### src/rtl/puf_link_pkg.sv
// ---------------------------------------------------------------------------
// puf_link_pkg
// Shared types and helpers for the PUF serial frame link.
//   rx_state_e : challenge deserialiser states (RX_SHIFT collects beats,
//                RX_HOLD presents the assembled word until the core takes it)
//   tx_state_e : response serialiser states (TX_IDLE waits for a frame,
//                TX_SEND streams it out beat by beat)
//   OP_NORM / OP_DEBUG : encodings of the operating-mode input
//   beats()    : ceiling division, number of lane beats covering len bits
// ---------------------------------------------------------------------------
package puf_link_pkg;

  typedef enum logic {
    RX_SHIFT = 1'b0,
    RX_HOLD  = 1'b1
  } rx_state_e;

  typedef enum logic {
    TX_IDLE = 1'b0,
    TX_SEND = 1'b1
  } tx_state_e;

  localparam logic OP_NORM  = 1'b0;
  localparam logic OP_DEBUG = 1'b1;

  function automatic int beats(input int len, input int lane);
    return (len + lane - 1) / lane;
  endfunction

endpackage

### src/rtl/puf_frame_serializer.sv
// ---------------------------------------------------------------------------
// puf_frame_serializer
// Loads a PUF response frame and streams it to the host LSB-first, LANE_W
// bits per beat, with valid/ready backpressure and a last-beat flag.
// Ports:
//   clk, rst_n      clock / asynchronous active-low reset
//   i_op_mode       frame length select, sampled only when a frame loads
//   i_resp_data     response frame (normal mode uses [NORM_MOD-1:0])
//   i_resp_valid    frame valid
//   o_resp_ready    serialiser idle and able to load a frame
//   o_tx_data       current beat (zero outside TX_SEND)
//   o_tx_valid      beat valid
//   o_tx_last       current beat is the final beat of the frame
//   i_tx_ready      host accepts the beat
// ---------------------------------------------------------------------------
module puf_frame_serializer
  import puf_link_pkg::*;
#(
  parameter int LANE_W    = 1,
  parameter int NORM_MOD  = 34,
  parameter int DEBUG_MOD = 133
) (
  input  logic                 clk,
  input  logic                 rst_n,
  input  logic                 i_op_mode,
  input  logic [DEBUG_MOD-1:0] i_resp_data,
  input  logic                 i_resp_valid,
  output logic                 o_resp_ready,
  output logic [LANE_W-1:0]    o_tx_data,
  output logic                 o_tx_valid,
  output logic                 o_tx_last,
  input  logic                 i_tx_ready
);

  localparam int MAX_BEATS  = beats(DEBUG_MOD, LANE_W);
  localparam int NORM_BEATS = beats(NORM_MOD, LANE_W);
  // Frame register rounded up to whole beats so the final partial beat
  // shifts in zeros from above.
  localparam int FRAME_W    = MAX_BEATS * LANE_W;
  localparam int CNT_W      = $clog2(MAX_BEATS + 1);

  tx_state_e          state_q;
  logic [FRAME_W-1:0] frame_q;
  logic [CNT_W-1:0]   cnt_q;
  logic [CNT_W-1:0]   last_idx_q;
  logic               valid_q;
  logic               resp_ready_q;

  logic [FRAME_W-1:0] load_frame_d;
  logic               keep_upper_d;

  // In normal mode bits at and above NORM_MOD are masked at load time, so a
  // partial last beat is zero-padded regardless of what the core drives there.
  assign keep_upper_d = (i_op_mode == OP_DEBUG);

  for (genvar gi = 0; gi < FRAME_W; gi++) begin : g_load
    if (gi < NORM_MOD) begin : g_norm
      assign load_frame_d[gi] = i_resp_data[gi];
    end else if (gi < DEBUG_MOD) begin : g_dbg
      assign load_frame_d[gi] = i_resp_data[gi] & keep_upper_d;
    end else begin : g_pad
      assign load_frame_d[gi] = 1'b0;
    end
  end

  always_ff @(posedge clk or negedge rst_n) begin
    if (!rst_n) begin
      state_q      <= TX_IDLE;
      frame_q      <= '0;
      cnt_q        <= '0;
      last_idx_q   <= '0;
      valid_q      <= 1'b0;
      resp_ready_q <= 1'b0;
    end else begin
      case (state_q)
        TX_IDLE: begin
          resp_ready_q <= 1'b1;
          if (i_resp_valid && resp_ready_q) begin
            frame_q      <= load_frame_d;
            cnt_q        <= '0;
            // Length is latched here; later mode changes do not affect the frame.
            last_idx_q   <= (i_op_mode == OP_DEBUG) ? CNT_W'(MAX_BEATS - 1)
                                                    : CNT_W'(NORM_BEATS - 1);
            valid_q      <= 1'b1;
            resp_ready_q <= 1'b0;
            state_q      <= TX_SEND;
          end
        end
        TX_SEND: begin
          if (i_tx_ready) begin
            frame_q <= frame_q >> LANE_W;
            if (cnt_q == last_idx_q) begin
              cnt_q        <= '0;
              valid_q      <= 1'b0;
              resp_ready_q <= 1'b1;
              state_q      <= TX_IDLE;
            end else begin
              cnt_q <= cnt_q + 1'b1;
            end
          end
        end
        default: state_q <= TX_IDLE;
      endcase
    end
  end

  assign o_resp_ready = resp_ready_q;
  assign o_tx_valid   = valid_q;
  assign o_tx_data    = valid_q ? frame_q[LANE_W-1:0] : '0;
  assign o_tx_last    = valid_q && (cnt_q == last_idx_q);

endmodule

### src/rtl/puf_serial_frame_link.sv
// ---------------------------------------------------------------------------
// puf_serial_frame_link
// Host-side serial link of the PUF SoC. Assembles challenge words from a
// LANE_W-bit valid/ready beat stream and streams response frames back.
// Ports:
//   clk, rst_n                  clock / asynchronous active-low reset
//   i_op_mode                   0 normal (NORM_MOD bits), 1 debug (DEBUG_MOD)
//   i_rx_valid/i_rx_data        host challenge beats, o_rx_ready accepts
//   o_chal_data/o_chal_valid    assembled challenge, held until i_chal_ready
//   i_resp_data/i_resp_valid    response frame from the core, o_resp_ready
//   o_tx_data/o_tx_valid/o_tx_last, i_tx_ready   response beats to the host
// RX and TX run independently of each other.
// ---------------------------------------------------------------------------
module puf_serial_frame_link
  import puf_link_pkg::*;
#(
  parameter int LANE_W    = 1,
  parameter int CHAL_W    = 8,
  parameter int NORM_MOD  = 34,
  parameter int DEBUG_MOD = 133
) (
  input  logic                 clk,
  input  logic                 rst_n,
  input  logic                 i_op_mode,
  output logic                 o_rx_ready,
  input  logic                 i_rx_valid,
  input  logic [LANE_W-1:0]    i_rx_data,
  output logic [CHAL_W-1:0]    o_chal_data,
  output logic                 o_chal_valid,
  input  logic                 i_chal_ready,
  input  logic [DEBUG_MOD-1:0] i_resp_data,
  input  logic                 i_resp_valid,
  output logic                 o_resp_ready,
  output logic [LANE_W-1:0]    o_tx_data,
  output logic                 o_tx_valid,
  output logic                 o_tx_last,
  input  logic                 i_tx_ready
);

  localparam int CHAL_BEATS = beats(CHAL_W, LANE_W);
  localparam int BUF_W      = CHAL_BEATS * LANE_W;
  localparam int RX_CNT_W   = $clog2(CHAL_BEATS + 1);

  // ---------------- RX: challenge deserialiser ----------------
  rx_state_e           rx_state_q;
  logic [RX_CNT_W-1:0] rx_cnt_q;
  logic [BUF_W-1:0]    chal_buf_q;
  logic [BUF_W-1:0]    chal_buf_d;
  logic                rx_ready_q;
  logic                chal_valid_q;
  logic                rx_fire;
  logic                rx_last_beat;

  assign rx_fire      = i_rx_valid && rx_ready_q;
  assign rx_last_beat = (rx_cnt_q == RX_CNT_W'(CHAL_BEATS - 1));

  // Beat k lands in its own lane slot; the counter only advances on a
  // transfer, so gaps in i_rx_valid simply leave the buffer untouched.
  for (genvar gi = 0; gi < CHAL_BEATS; gi++) begin : g_rx_lane
    assign chal_buf_d[gi*LANE_W +: LANE_W] =
      (rx_fire && (rx_cnt_q == RX_CNT_W'(gi))) ? i_rx_data
                                               : chal_buf_q[gi*LANE_W +: LANE_W];
  end

  always_ff @(posedge clk or negedge rst_n) begin
    if (!rst_n) begin
      rx_state_q   <= RX_SHIFT;
      rx_cnt_q     <= '0;
      chal_buf_q   <= '0;
      rx_ready_q   <= 1'b0;
      chal_valid_q <= 1'b0;
    end else begin
      chal_buf_q <= chal_buf_d;
      case (rx_state_q)
        RX_SHIFT: begin
          rx_ready_q <= 1'b1;
          if (rx_fire) begin
            if (rx_last_beat) begin
              rx_cnt_q     <= '0;
              rx_ready_q   <= 1'b0;
              chal_valid_q <= 1'b1;
              rx_state_q   <= RX_HOLD;
            end else begin
              rx_cnt_q <= rx_cnt_q + 1'b1;
            end
          end
        end
        RX_HOLD: begin
          if (i_chal_ready) begin
            chal_valid_q <= 1'b0;
            rx_ready_q   <= 1'b1;
            rx_state_q   <= RX_SHIFT;
          end
        end
        default: rx_state_q <= RX_SHIFT;
      endcase
    end
  end

  assign o_rx_ready   = rx_ready_q;
  assign o_chal_valid = chal_valid_q;
  // Lane padding above CHAL_W is never presented.
  assign o_chal_data  = chal_buf_q[CHAL_W-1:0];

  // ---------------- TX: response serialiser ----------------
  puf_frame_serializer #(
    .LANE_W    (LANE_W),
    .NORM_MOD  (NORM_MOD),
    .DEBUG_MOD (DEBUG_MOD)
  ) u_serializer (
    .clk          (clk),
    .rst_n        (rst_n),
    .i_op_mode    (i_op_mode),
    .i_resp_data  (i_resp_data),
    .i_resp_valid (i_resp_valid),
    .o_resp_ready (o_resp_ready),
    .o_tx_data    (o_tx_data),
    .o_tx_valid   (o_tx_valid),
    .o_tx_last    (o_tx_last),
    .i_tx_ready   (i_tx_ready)
  );

endmodule

### config.mk
export PLATFORM = ihp-sg13g2
export DESIGN_NAME = puf_serial_frame_link
export DESIGN_NICKNAME = d
export VERILOG_FILES = /design/src/rtl/puf_link_pkg.sv /design/src/rtl/puf_frame_serializer.sv /design/src/rtl/puf_serial_frame_link.sv
export SDC_FILE = /design/constraint.sdc
export NUM_CORES = 1
export LEC_CHECK = 0
export BUFFER_PORTS_ARGS = -buffer_cell sg13g2_buf_2
export CAP_MARGIN = 30
export CORE_MARGIN = 20
export CORE_UTILIZATION = 59
export DETAILED_ROUTE_END_ITERATION = 6
export GPL_TIMING_DRIVEN = 0
export PLACE_DENSITY = 0.86
export SLEW_MARGIN = 25
export SYNTH_ARGS = -nofsm -noshare
export SYNTH_HDL_FRONTEND = slang
export SYNTH_SLANG_ARGS = --single-unit
export TNS_END_PERCENT = 30
### constraint.sdc
create_clock -name clk -period 1.7 [get_ports clk]
set_input_delay 0.51 -clock clk [delete_from_list [all_inputs] [get_ports clk]]
set_output_delay 0.51 -clock clk [all_outputs]
set_load 0.05 [all_outputs]
### Word level (Yosys, flattened, before mapping)

Cells that the tools add are included.

* flip-flop bits (word level): 167
* bits of input ports: 141
* output and inout port bits: 14
* logic and storage cells: 187

* add/sub/neg operators: 2
* equality and inequality tests: 14
* multiplexer cells: 34
* bitwise gates (word level): 101
* reductions and logical operators: 18

Operators with widths (count)
* two-way mux 133 bit: 2
* case mux 133 bit (2 select lines): 1
* bitwise AND 1 bit: 99
* two-way mux 8 bit: 4
* two-way mux 1 bit: 19
* == test 4 x 3 -> 1 bit, second input constant: 4
* case mux 8 bit (2 select lines): 1
* case mux 1 bit (2 select lines): 6
* logical AND 1 bit: 11
* inequality test 2 bit, second input constant: 5
* adder 8 x 1 -> 8 bit, second input constant: 1
* == test 4 x 2 -> 1 bit, second input constant: 2
* == test 8 bit: 1
* AND reduction 2 bit: 4
* AND reduction 3 bit: 2
* adder 4 x 1 -> 4 bit, second input constant: 1
* == test 4 x 1 -> 1 bit, second input constant: 1
* logical NOT 4 bit: 1
* two-way mux 4 bit: 1
* inequality test 2 x 1 -> 1 bit, second input constant: 1
* inverter 1 bit: 2

### Logic depth before layout (Yosys ltp)

Gate-level depths: netlist of run 1.

* depth after elaboration: 4
* mapped depth: 9
* depth with buffers taken out: 4

### By module

A second synthesis of run 1 with hierarchy kept.

* cells, all modules: 756
* area total of the unflattened synthesis: 13823.8 µm²

Modules (own cells, without submodules)
* puf_frame_serializer: instances 1, cells an instance 703, area an instance 12664.4 µm², seq. area each 7152.4 µm²
* puf_serial_frame_link: instances 1, cells an instance 53, area an instance 1159.4 µm², seq. area each 734.8 µm²

### Least setup slack after synthesis of run 1

OpenSTA, ideal clock, no wires.

* kind: register to output
* start point: reg u_serializer.cnt_q[0]
* end point: out o_tx_last
* arrival: 859 ps
* data required time: 1190 ps
* slack: 331 ps
* cell stages (with the launch flop): 6
* path buffers: 2
* cell sequence: dfrbpq_1 -> buf_4 -> or3_1 -> a221oi_1 -> buf_2 -> and2_1

* cells in the longest elaborated chain, start to end: 2

Ends and longest elaborated chain
* start: declaration: RTL line puf_frame_serializer.sv:44 `logic [CNT_W-1:0] cnt_q;`
* start signal: assignment: RTL line puf_frame_serializer.sv:98 `cnt_q <= cnt_q + 1'b1;`
* == test 8 bit: RTL line puf_frame_serializer.sv:110 `assign o_tx_last = valid_q && (cnt_q == last_idx_q);`
* logical AND 1 bit: RTL line puf_frame_serializer.sv:110
* end: declaration: RTL line puf_serial_frame_link.sv:36 `output logic o_tx_last,`

No other way between the ends.

### Worst setup path after layout of run 1

* start point: reg u_serializer.cnt_q[5]
* end point: out o_tx_last

The elaborated chain is that of the path after synthesis.

==> results of run 1 <==
==> final cells by class <==
| class | count | area share (%) |
|---|---|---|
| plain buffers | 66 | 6.752 |
| flip-flops and latches | 161 | 44.82 |
| inverters | 6 | 0.1853 |
| multi-input cells | 529 | 27.66 |
| clock buffers | 49 | 8.533 |
| repair buffers | 246 | 12.02 |
| clock inverters | 1 | 0.03088 |
==> state kept, by name, indices dropped and copies added (netlist names) <==
name / flops
u_serializer.state_q: 1
rx_state_q: 1
rx_cnt_q: 4
u_serializer.cnt_q: 8
u_serializer.o_resp_ready: 1
o_chal_data: 8
u_serializer.o_tx_valid: 1
u_serializer.frame_q: 133
o_rx_ready: 1
o_chal_valid: 1
u_serializer.last_idx_q: 2
==> report_power, final <==
part	switching, mW	internal, mW
sequential	0.565	7.22
combinational	1.71	1.46
clock	1.24	2.79
total	3.51	11.5
==> logic make-up after synthesis <==
group | Yosys count | synth area share, %
compound gates | 282 | 19.65
mux | 10 | 1.296
simple gates | 231 | 13.24
buf+inv | 73 | 8.841
xor+xnor | 6 | 0.6223
flops | 161 | 56.35
==> per-layer routing <==
layer	wire (um)	global-route usage, %	part of all wire (%)
Metal5	53	0	0.17
Metal2	15680	28.03	51
Metal4	1657	0.4788	5.4
Metal3	13380	17.07	43
==> worst paths after layout <==
| check | from | end | slack, ns |
|---|---|---|---|
| worst max-delay path | u_serializer.cnt_q[5] | o_tx_last | -0.002 |
| worst min-delay path | u_serializer.frame_q[44] | u_serializer.frame_q[44] | 0.28 |
| worst max register to register | u_serializer.state_q | u_serializer.frame_q[95] | 0.09 |
| worst min register to register | u_serializer.frame_q[44] | u_serializer.frame_q[44] | 0.28 |
| max in group asynchronous | rst_n | o_chal_data[6] | 0.33 |
| min in group asynchronous | rst_n | u_serializer.frame_q[7] | 0.67 |
==> repair_timing <==
item / 4_1_cts / 5_1_grt
hold endpoints to repair: 0 / 0
resized for setup: 12 / 11
endpoints found under the setup margin: 91 / 21
setup buffers: 2 / 2
pin swaps: 2 / 3
==> layout by cell type, fill, tap and decap left out, drive strengths merged <==
cell and count:
nor3 4, and3 2, a21o 3, or3 2, nand3b 1, nor2b 38, buf 361, or2 2
dfrbpq 161, nand4 2, or4 1, o21ai 139, a21oi 40, nand3 6, inv 7, a22oi 99
nor4 5, nor2 9, nand2b 6, xnor2 2, xor2 4, mux2 10, nand2 147, a221oi 1
and2 6
==> critical path: stages (launching register included) <==
cell and delay [ns]:
dfrbpq_2 0.20, or3_1 0.14, a221oi_1 0.16, buf_2 0.12, and2_1 0.11, buf_8 0.09
==> per-stage QoR <==
step / hold WS [ns] / TNS [ns] / area, um^2 / utilization [%] / std cells
after global placement: 0.2710 / -151.30 / 15390 / 66.26 / 916
after detailed placement: 0.2766 / -71.10 / 16030 / 69.04 / 1005
final: 0.2821 / -0.002487 / 17630 / 75.90 / 1058
after CTS: 0.2833 / -0.02386 / 17620 / 75.85 / 1057
after floorplan: 0.2614 / 0 / 14000 / - / 763
after global routing: 0.2919 / -0.09089 / 17630 / 75.90 / 1058
==> impl_metrics.toml, run 1 <==
[outcome]
status = "finished, violations left"
violations = "fanout limit, setup timing"

[worst_hold_path]
hold_path_class = "reg -> reg"
worst_hold_path.num_cells = 2

[global_routing]
grt_start_max_net_pins = 17
antenna_found_initial = 0
grt_util_all_layers_pct = 11.09
grt_pass1_vias = 7079
overflow = 0
grt_pass1_wl_mm = 47.57

[place]
io_buffer_count = 153
post-place-ws_ns = -0.8210
dp_hpwl_mm = 22.99
gp_congestion = 0.5667

[die]
core_mm2 = 0.02322
die_width_um = 194.0
num_rows = 40
die_h_um = 194.0
io_pins = 155
dieArea_mm2 = 0.03765
taps = 0
start_util_pct = 60.28

[sta]
drv_fanout = 1
fin_crit_ns = 1.702
worstMarginPinSlew_ns = 0.2840
relSlewSlack_pct = 88.67
fmax_mhz = 587.4
skew_ns = 0.005189
worst_slack_ns = -0.002487
rsz0062_at_grt = "yes"
min_period_over_period_pct = 100.1
final_hold_viol_count = 0
setup_violations = 1
maxSlewViolCount = 0

[layout]
fillers = 942
multiInputGateArea_mm2 = 0.004875
seqCellArea_mm2 = 0.007900
diodes = 0
nets = 1200
synthToLayoutAreaGrowth_pct = 25.91
drive_gt1_share_pct = 24.48

[synth]
synth.largest_area_cell = "dfrbpq_1"
ys_top_cells_by_area = "dfrbpq_1 56%, o21ai_1 9.0%, a22oi_1 7.7%, nand2_1 7.6%, buf_16 3.9%"
yosysWarnings = 1
syn_area_mm2 = 0.01400
synth_top_area_share_pct = 56.35
synth_flop_cell = "dfrbpq_1"
yosysUniqueCellTypes = 31
synth_fp_nets = 904
seq_area_frac_synth_pct = 56.35
avgSynthCellArea_um2 = 18.35
synth.most_common_cell = "dfrbpq_1"
netlist_instances = 763
ys_ff_latch = 161
synth_common_cells = "161 x dfrbpq_1, 147 x nand2_1, 139 x o21ai_1"

[clock_tree]
path_clk_slew_ns = 0.02
htree_levels = 5
clkSinkCount = 161
cts-root-buf = "buf_8"
cts_tree = "built"
cts_buffers = 49
clockBufferDepth = 3
cts.hold.buffers_added = 0
clkLatencyLatePin_ns = 0.37

[flow_run]
maxCapViolCount = 0

[worst_setup_path]
critical_path_class = "reg -> out"
start_kind = "register"
crit_fanout = 6
reg2reg_depth = 12
crit_required_ns = 1.19
cp-end-kind = "output pin"
cp.arrival_ns = 1.19

[route]
wl_per_cell_um = 29.08
num_vias = 6838
antenna_left = 0
first_iter_violations = 540
drc_errors = 0
wl_mm = 30.76
vias_per_cell = 6.463
firstDrtPassIters = 5

[power]
leakagePower_nw = 502.8
power.total_mw = 14.98
p_per_area_mw_per_mm2 = 849.7
ir_drop_mv = 10.92
Power figures use the tool's default switching activity.
==> run 2, diff against run 1 <==
RECOVER_POWER = 50   (was default)
==> run 2 against run 1 <==
  * The run still ends with fanout limit, setup timing unresolved
  * Design area fell by 0.24%
  * Setup slack worse by 0.0023 ns
  * Via count decreased by 0.23%
  * Power shrank 0.27%
  * Critical path type unchanged
  * Critical endpoint unchanged
  * Largest cell class unchanged
==> impl_metrics.toml, run 2 (synthesized netlist as in run 1, its figures left out) <==
[clock_tree]
htree_levels = 5
clkSinkCount = 161
clockBufferDepth = 3
cts_tree = "built"
path_clk_slew_ns = 0.02
cts-root-buf = "buf_8"
clkLatencyLatePin_ns = 0.37
cts_buffers = 49
cts.hold.buffers_added = 0

[layout]
fillers = 947
utilization_pct = 75.72
largest_register = "u_serializer.frame_q"
drive_gt1_share_pct = 23.06
synthToLayoutAreaGrowth_pct = 25.61
diodes = 0
largest_reg_flops = 133
final_cell_mix = "155 x buf_2, 154 x dfrbpq_1, 147 x nand2_1, 139 x o21ai_1, 126 x buf_1"
final_common_cell = "buf_2"
nets = 1200
final_cells = 1058

[die]
die_h_um = 194.0
taps = 0
num_rows = 40
start_util_pct = 60.28
dieArea_mm2 = 0.03765
die_width_um = 194.0
core_mm2 = 0.02322
io_pins = 155

[worst_setup_path]
path_buf_inv = 2
crit_required_ns = 1.19
crit-reg2reg-launch = "u_serializer.state_q"
slowest_delay_ns = 0.20
critical_path_class = "reg -> out"
crit_fanout = 6
cp-end-kind = "output pin"
cp.arrival_ns = 1.19
cp_top_family = "simple AND/OR/NAND/NOR gates"
cp-startpoint = "u_serializer.cnt_q[5]"
crit_chain = "or3_1 -> a221oi_1 -> buf_2 -> and2_1 -> buf_8"
start_kind = "register"
slowest_stage = "dfrbpq_2"

[sta]
maxSlewViolCount = 0
relSlewSlack_pct = 88.66
worst_slack_ns = -0.004824
worstMarginPinSlew_ns = 0.2845
final_hold_viol_count = 0
min_period_over_period_pct = 100.3
fin_crit_ns = 1.705
rsz0062_at_grt = "yes"
skew_ns = 0.004887
fmax_mhz = 586.6
setup_violations = 1
drv_fanout = 1
whs_ns = 0.2821

[outcome]
violations = "fanout limit, setup timing"
status = "finished, violations left"

[route]
first_iter_violations = 566
wl_per_cell_um = 29.11
vias_per_cell = 6.448
dr_wl_metal4_mm = 1.610
antenna_left = 0
firstDrtPassIters = 5
dr.max_layer_used = "Metal5"
num_vias = 6822
wl_mm = 30.79
metal2Wirelength_mm = 15.71
wl_metal3_mm = 13.46
drc_errors = 0

[flow_run]
maxCapViolCount = 0

[power]
switching_share_pct = 23.50
power.switching_mw = 3.511
leakagePower_nw = 504.0
seq_power_share_pct = 52.1
clockPowerShare_pct = 27.0
p_per_area_mw_per_mm2 = 849.5
power_frac_comb_pct = 20.9
ir_drop_mv = 10.98
p_int_mw = 11.43

[global_routing]
grt_start_max_net_pins = 17
antenna_found_initial = 0
grt_pass1_wl_mm = 47.57
overflow = 0
grt_pass1_vias = 7079
grt_util_all_layers_pct = 11.09

[place]
gp_congestion = 0.5667
post-place-ws_ns = -0.8210
dp_hpwl_mm = 22.99
io_buffer_count = 153
post-place-cells = 1005

[worst_hold_path]
min_from = "u_serializer.frame_q[44]"
hold_path_class = "reg -> reg"
run 2: cell count changes in the layout (fill, tap and decap cells not counted):
| cell | delta |
|---|---|
| buf_1 | +15 |
| buf_2 | -14 |
| buf_8 | -1 |
run 2: metal layers:
layer | GRT usage (%) | vias to the layer above
Metal1 | - | 3428
Metal5 | 0 | -
Metal4 | 0.4788 | 4
Metal2 | 28.03 | 3150
Metal3 | 17.07 | 240
run 2: what timing repair did:
action,in CTS,in global routing
setup buffers,2,2
setup endpoints to repair,91,21
pin swaps,2,3
resized for setup,12,11
run 2: worst register-to-register path, stage delays in order (launching register included):
cell and delay, ns:
dfrbpq_1 0.17, buf_1 0.12, nand3b_1 0.10, buf_4 0.12
and2_1 0.11, buf_8 0.08, buf_4 0.14, buf_16 0.10
buf_4 0.16, buf_8 0.11, buf_1 0.17, nand2_1 0.10
o21ai_1 0.05
run 2: final cells by class:
| type | count | area, um^2 | area share [%] |
|---|---|---|---|
| clock inverter | 1 | 5.443 | 0.03095 |
| buffer | 66 | 1168 | 6.645 |
| inverter | 6 | 32.66 | 0.1857 |
| timing repair buffer | 246 | 2099 | 11.94 |
| multi-input combinational | 529 | 4875 | 27.72 |
| clock buffer | 49 | 1504 | 8.553 |
| sequential | 161 | 7900 | 44.92 |
run 2: path summary, 6_finish.rpt:
path | to | slack [ns] | cells after the start
setup / recovery | o_tx_last | -0.005 | 5
hold / removal | u_serializer.frame_q[44] | 0.28 | 2
setup reg to reg | u_serializer.frame_q[95] | 0.04 | 12
hold reg to reg | u_serializer.frame_q[44] | 0.28 | 2
max in group asynchronous | u_serializer.frame_q[92] | 0.34 | 5
min in group asynchronous | u_serializer.frame_q[7] | 0.67 | 3
run 2: power by group through the flow:
| stage | clock network, mW | registers [mW] | logic (mW) |
|---|---|---|---|
| floorplan | 0 | 7.83 | 2.03 |
| global placement | 0 | 7.77 | 2.82 |
| detailed placement | 0 | 7.79 | 3.11 |
| CTS | 4.04 | 7.77 | 3.14 |
| global route | 4.21 | 7.89 | 3.44 |
| finish | 4.03 | 7.78 | 3.12 |
run 2: through the flow:
step	power [mW]	area, um^2	TNS, ns
global placement	10.58	15390	-151.30
CTS	14.96	17620	-0.02386
floorplan	9.859	14000	0
global route	15.54	17590	-0.8656
finish	14.94	17590	-0.004824
detailed placement	10.90	16030	-71.10
==> run 3, diff against run 2 <==
ABC_AREA = 1   (was default)
==> run 3 against run 2 <==
  * Largest power group unchanged
  * Fmax increased by 4.5%
  * Core utilization increased by 1.6 points
  * First-iteration DRC count decreased by 25%
  * Non-clock buffer count decreased by 8
  * Largest cell class unchanged
  * Area after synthesis decreased by 1.3%
  * Die area decreased by 1.0%
  * Setup slack improved by 0.073 ns
  * Via count increased by 0.56%
  * Flip-flop and latch count unchanged
  * Design area decreased by 1.1%
  * The run ends with fanout limit unresolved
  * Sequential power decreased by 26%
  * Clock skew increased by 0.0010 ns
==> impl_metrics.toml, run 3 <==
[worst_setup_path]
cp_top_family = "simple AND/OR/NAND/NOR gates"
reg2reg_depth = 12
crit_required_ns = 1.19
slowest_delay_ns = 0.20
crit-reg2reg-launch = "u_serializer.state_q"
crit_fanout = 4
slowest_stage = "dfrbpq_2"
critical_path_class = "reg -> out"
cp.arrival_ns = 1.12
cp-end-kind = "output pin"
path_buf_inv = 1
start_kind = "register"
r2r_end = "u_serializer.frame_q[64]"
regToRegSetupSlack_ns = 0.14
crit_chain = "nor2_1 -> nand2b_1 -> nand2_1 -> nand3_1 -> nor2b_1 -> buf_8"

[synth]
yosysUniqueCellTypes = 27
synth_fp_nets = 926
yosysWarnings = 1
synth_top_area_share_pct = 57.10
synth.most_common_cell = "o21ai_1"
synth_common_cells = "177 x o21ai_1, 175 x nand2_1, 161 x dfrbpq_1"
netlist_instances = 785
syn_area_mm2 = 0.01382
seq_area_frac_synth_pct = 57.10
avgSynthCellArea_um2 = 17.60
ys_top_cells_by_area = "dfrbpq_1 57%, o21ai_1 12%, nand2_1 9.2%, a22oi_1 7.8%, buf_8 4.4%"
synth_flop_cell = "dfrbpq_1"
synth.largest_area_cell = "dfrbpq_1"
ys_ff_latch = 161

[sta]
skew_ns = 0.005907
worstMarginPinSlew_ns = 0.2786
setup_violations = 0
drv_fanout = 1
fin_crit_ns = 1.632
final_hold_viol_count = 0
relSlewSlack_pct = 88.89
maxSlewViolCount = 0
whs_ns = 0.2828
fmax_mhz = 612.9
min_period_over_period_pct = 95.97

[layout]
synthToLayoutAreaGrowth_pct = 25.84
nets = 1220
largest_register = "u_serializer.frame_q"
final_cells = 1078
final_common_cell = "o21ai_1"
fillers = 919
diodes = 0
final_cell_mix = "177 x o21ai_1, 175 x nand2_1, 158 x buf_2, 155 x dfrbpq_1, 112 x buf_1"
drive_gt1_share_pct = 23.75
largest_reg_flops = 133

[power]
leakagePower_nw = 463.9
p_per_area_mw_per_mm2 = 621.5
power.total_mw = 10.81
ir_drop_mv = 13.49

[clock_tree]
htree_levels = 5
clkSinkCount = 161
path_clk_slew_ns = 0.03
clkLatencyLatePin_ns = 0.37
clockBufferDepth = 3
cts-root-buf = "buf_8"
cts_tree = "built"
cts.hold.buffers_added = 0
cts_buffers = 49

[die]
die_h_um = 193.0
dieArea_mm2 = 0.03726
taps = 0
num_rows = 39
core_mm2 = 0.02250
die_width_um = 193.0
io_pins = 155
start_util_pct = 61.40

[route]
wl_mm = 30.27
first_iter_violations = 423
vias_per_cell = 6.364
antenna_left = 0
metal2Wirelength_mm = 16.24
wl_per_cell_um = 28.08
drc_errors = 0
wl_metal3_mm = 12.71
num_vias = 6860
firstDrtPassIters = 4
dr_wl_metal4_mm = 1.320

[worst_hold_path]
whs_endpoint = "rx_cnt_q[3]"
min_from = "rx_cnt_q[3]"
hold_path_class = "reg -> reg"
worst_hold_path.num_cells = 2

[global_routing]
overflow = 0
grt_pass1_wl_mm = 46.14
grt_start_max_net_pins = 17
grt_pass1_vias = 6922
antenna_found_initial = 0
grt_util_all_layers_pct = 10.83

[place]
dp_hpwl_mm = 23.23
post-place-cells = 1027
gp_congestion = 0.5605
io_buffer_count = 154

[outcome]
status = "finished, violations left"
violations = "fanout limit"

[flow_run]
maxCapViolCount = 0
[run 3: changes by cell type after synthesis, sizes merged, moves of 4 or more]
| cell | before | now |
|---|---|---|
| buf | 67 | 61 |
| nor4 | 5 | 0 |
| mux2 | 10 | 0 |
| nand2b | 6 | 38 |
| o21ai | 139 | 177 |
| nor2 | 9 | 18 |
| inv | 6 | 21 |
| nand2 | 147 | 176 |
| nor2b | 38 | 4 |
| a21oi | 40 | 6 |
| and2 | 6 | 2 |
[run 3: worst min-delay path: stages, from the launching register on]
cell,delay (ns)
dfrbpq_1,0.18
inv_1,0.03
a21oi_1,0.03
[run 3: worst max path at each step]
| stage | to | cells past startpoint | start |
|---|---|---|---|
| after global placement | u_serializer.frame_q[12] | 1 | rst_n |
| after detailed placement | u_serializer.frame_q[53] | 12 | i_resp_valid |
| after CTS | o_tx_last | 6 | u_serializer.cnt_q[5] |
| final | o_tx_last | 6 | u_serializer.cnt_q[7] |
| after floorplan | o_tx_last | 4 | u_serializer.cnt_q[4] |
| after global routing | o_tx_last | 6 | u_serializer.cnt_q[2] |
[run 3: where the power goes]
part | switching [mW] | internal, mW | total [mW]
logic | 0.617 | 0.420 | 1.04
clock network | 1.24 | 2.79 | 4.03
registers | 0.148 | 5.59 | 5.74
total | 2.01 | 8.80 | 10.8
[run 3: what timing repair did]
item,CTS,global route
setup buffers,0,1
resized for setup,3,11
setup endpoints to repair,82,10
pin swaps,1,1
[run 3: routing by layer]
layer | share of wire, % | vias to the layer above | global-route usage, %
Metal4 | 4.4 | 0 | 0.3507
Metal1 | - | 3467 | -
Metal2 | 54 | 3161 | 28.21
Metal3 | 42 | 232 | 16.17
Metal5 | 0 | - | 0
[run 3: cells by family (layout without fill, tap and decap cells)]
kind of cell | count (synthesis) | count (layout) | synth area share [%]
buffers and inverters | 82 | 375 | 8.157
AND/OR/NAND/NOR | 256 | 256 | 14.54
XOR/XNOR | 3 | 3 | 0.3153
flip-flops | 161 | 161 | 57.10
AO/OA/AOI/OAI | 283 | 283 | 19.89
[run 3: layout make-up]
type | instances | area, um^2 | share of cell area, %
buffer | 61 | 979.8 | 5.635
clock inverter | 1 | 5.443 | 0.03131
inverter | 21 | 134.3 | 0.7722
sequential | 161 | 7898 | 45.42
multi-input combinational | 542 | 4799 | 27.60
timing repair buffer | 243 | 2067 | 11.89
clock buffer | 49 | 1504 | 8.651
[run 3: through the flow]
stage          instance area (um^2)  setup WS, ns  TNS (ns)  util (%)
2_1_floorplan                 13820        0.3846         0         -
3_3_place_gp                  15210       -0.9844   -151.11     67.61
3_5_place_dp                  15850       -0.3474    -29.73     70.45
4_1_cts                       17370      0.002615         0     77.20
5_1_grt                       17390      -0.01210  -0.01210     77.27
6_report                      17390       0.06849         0     77.27
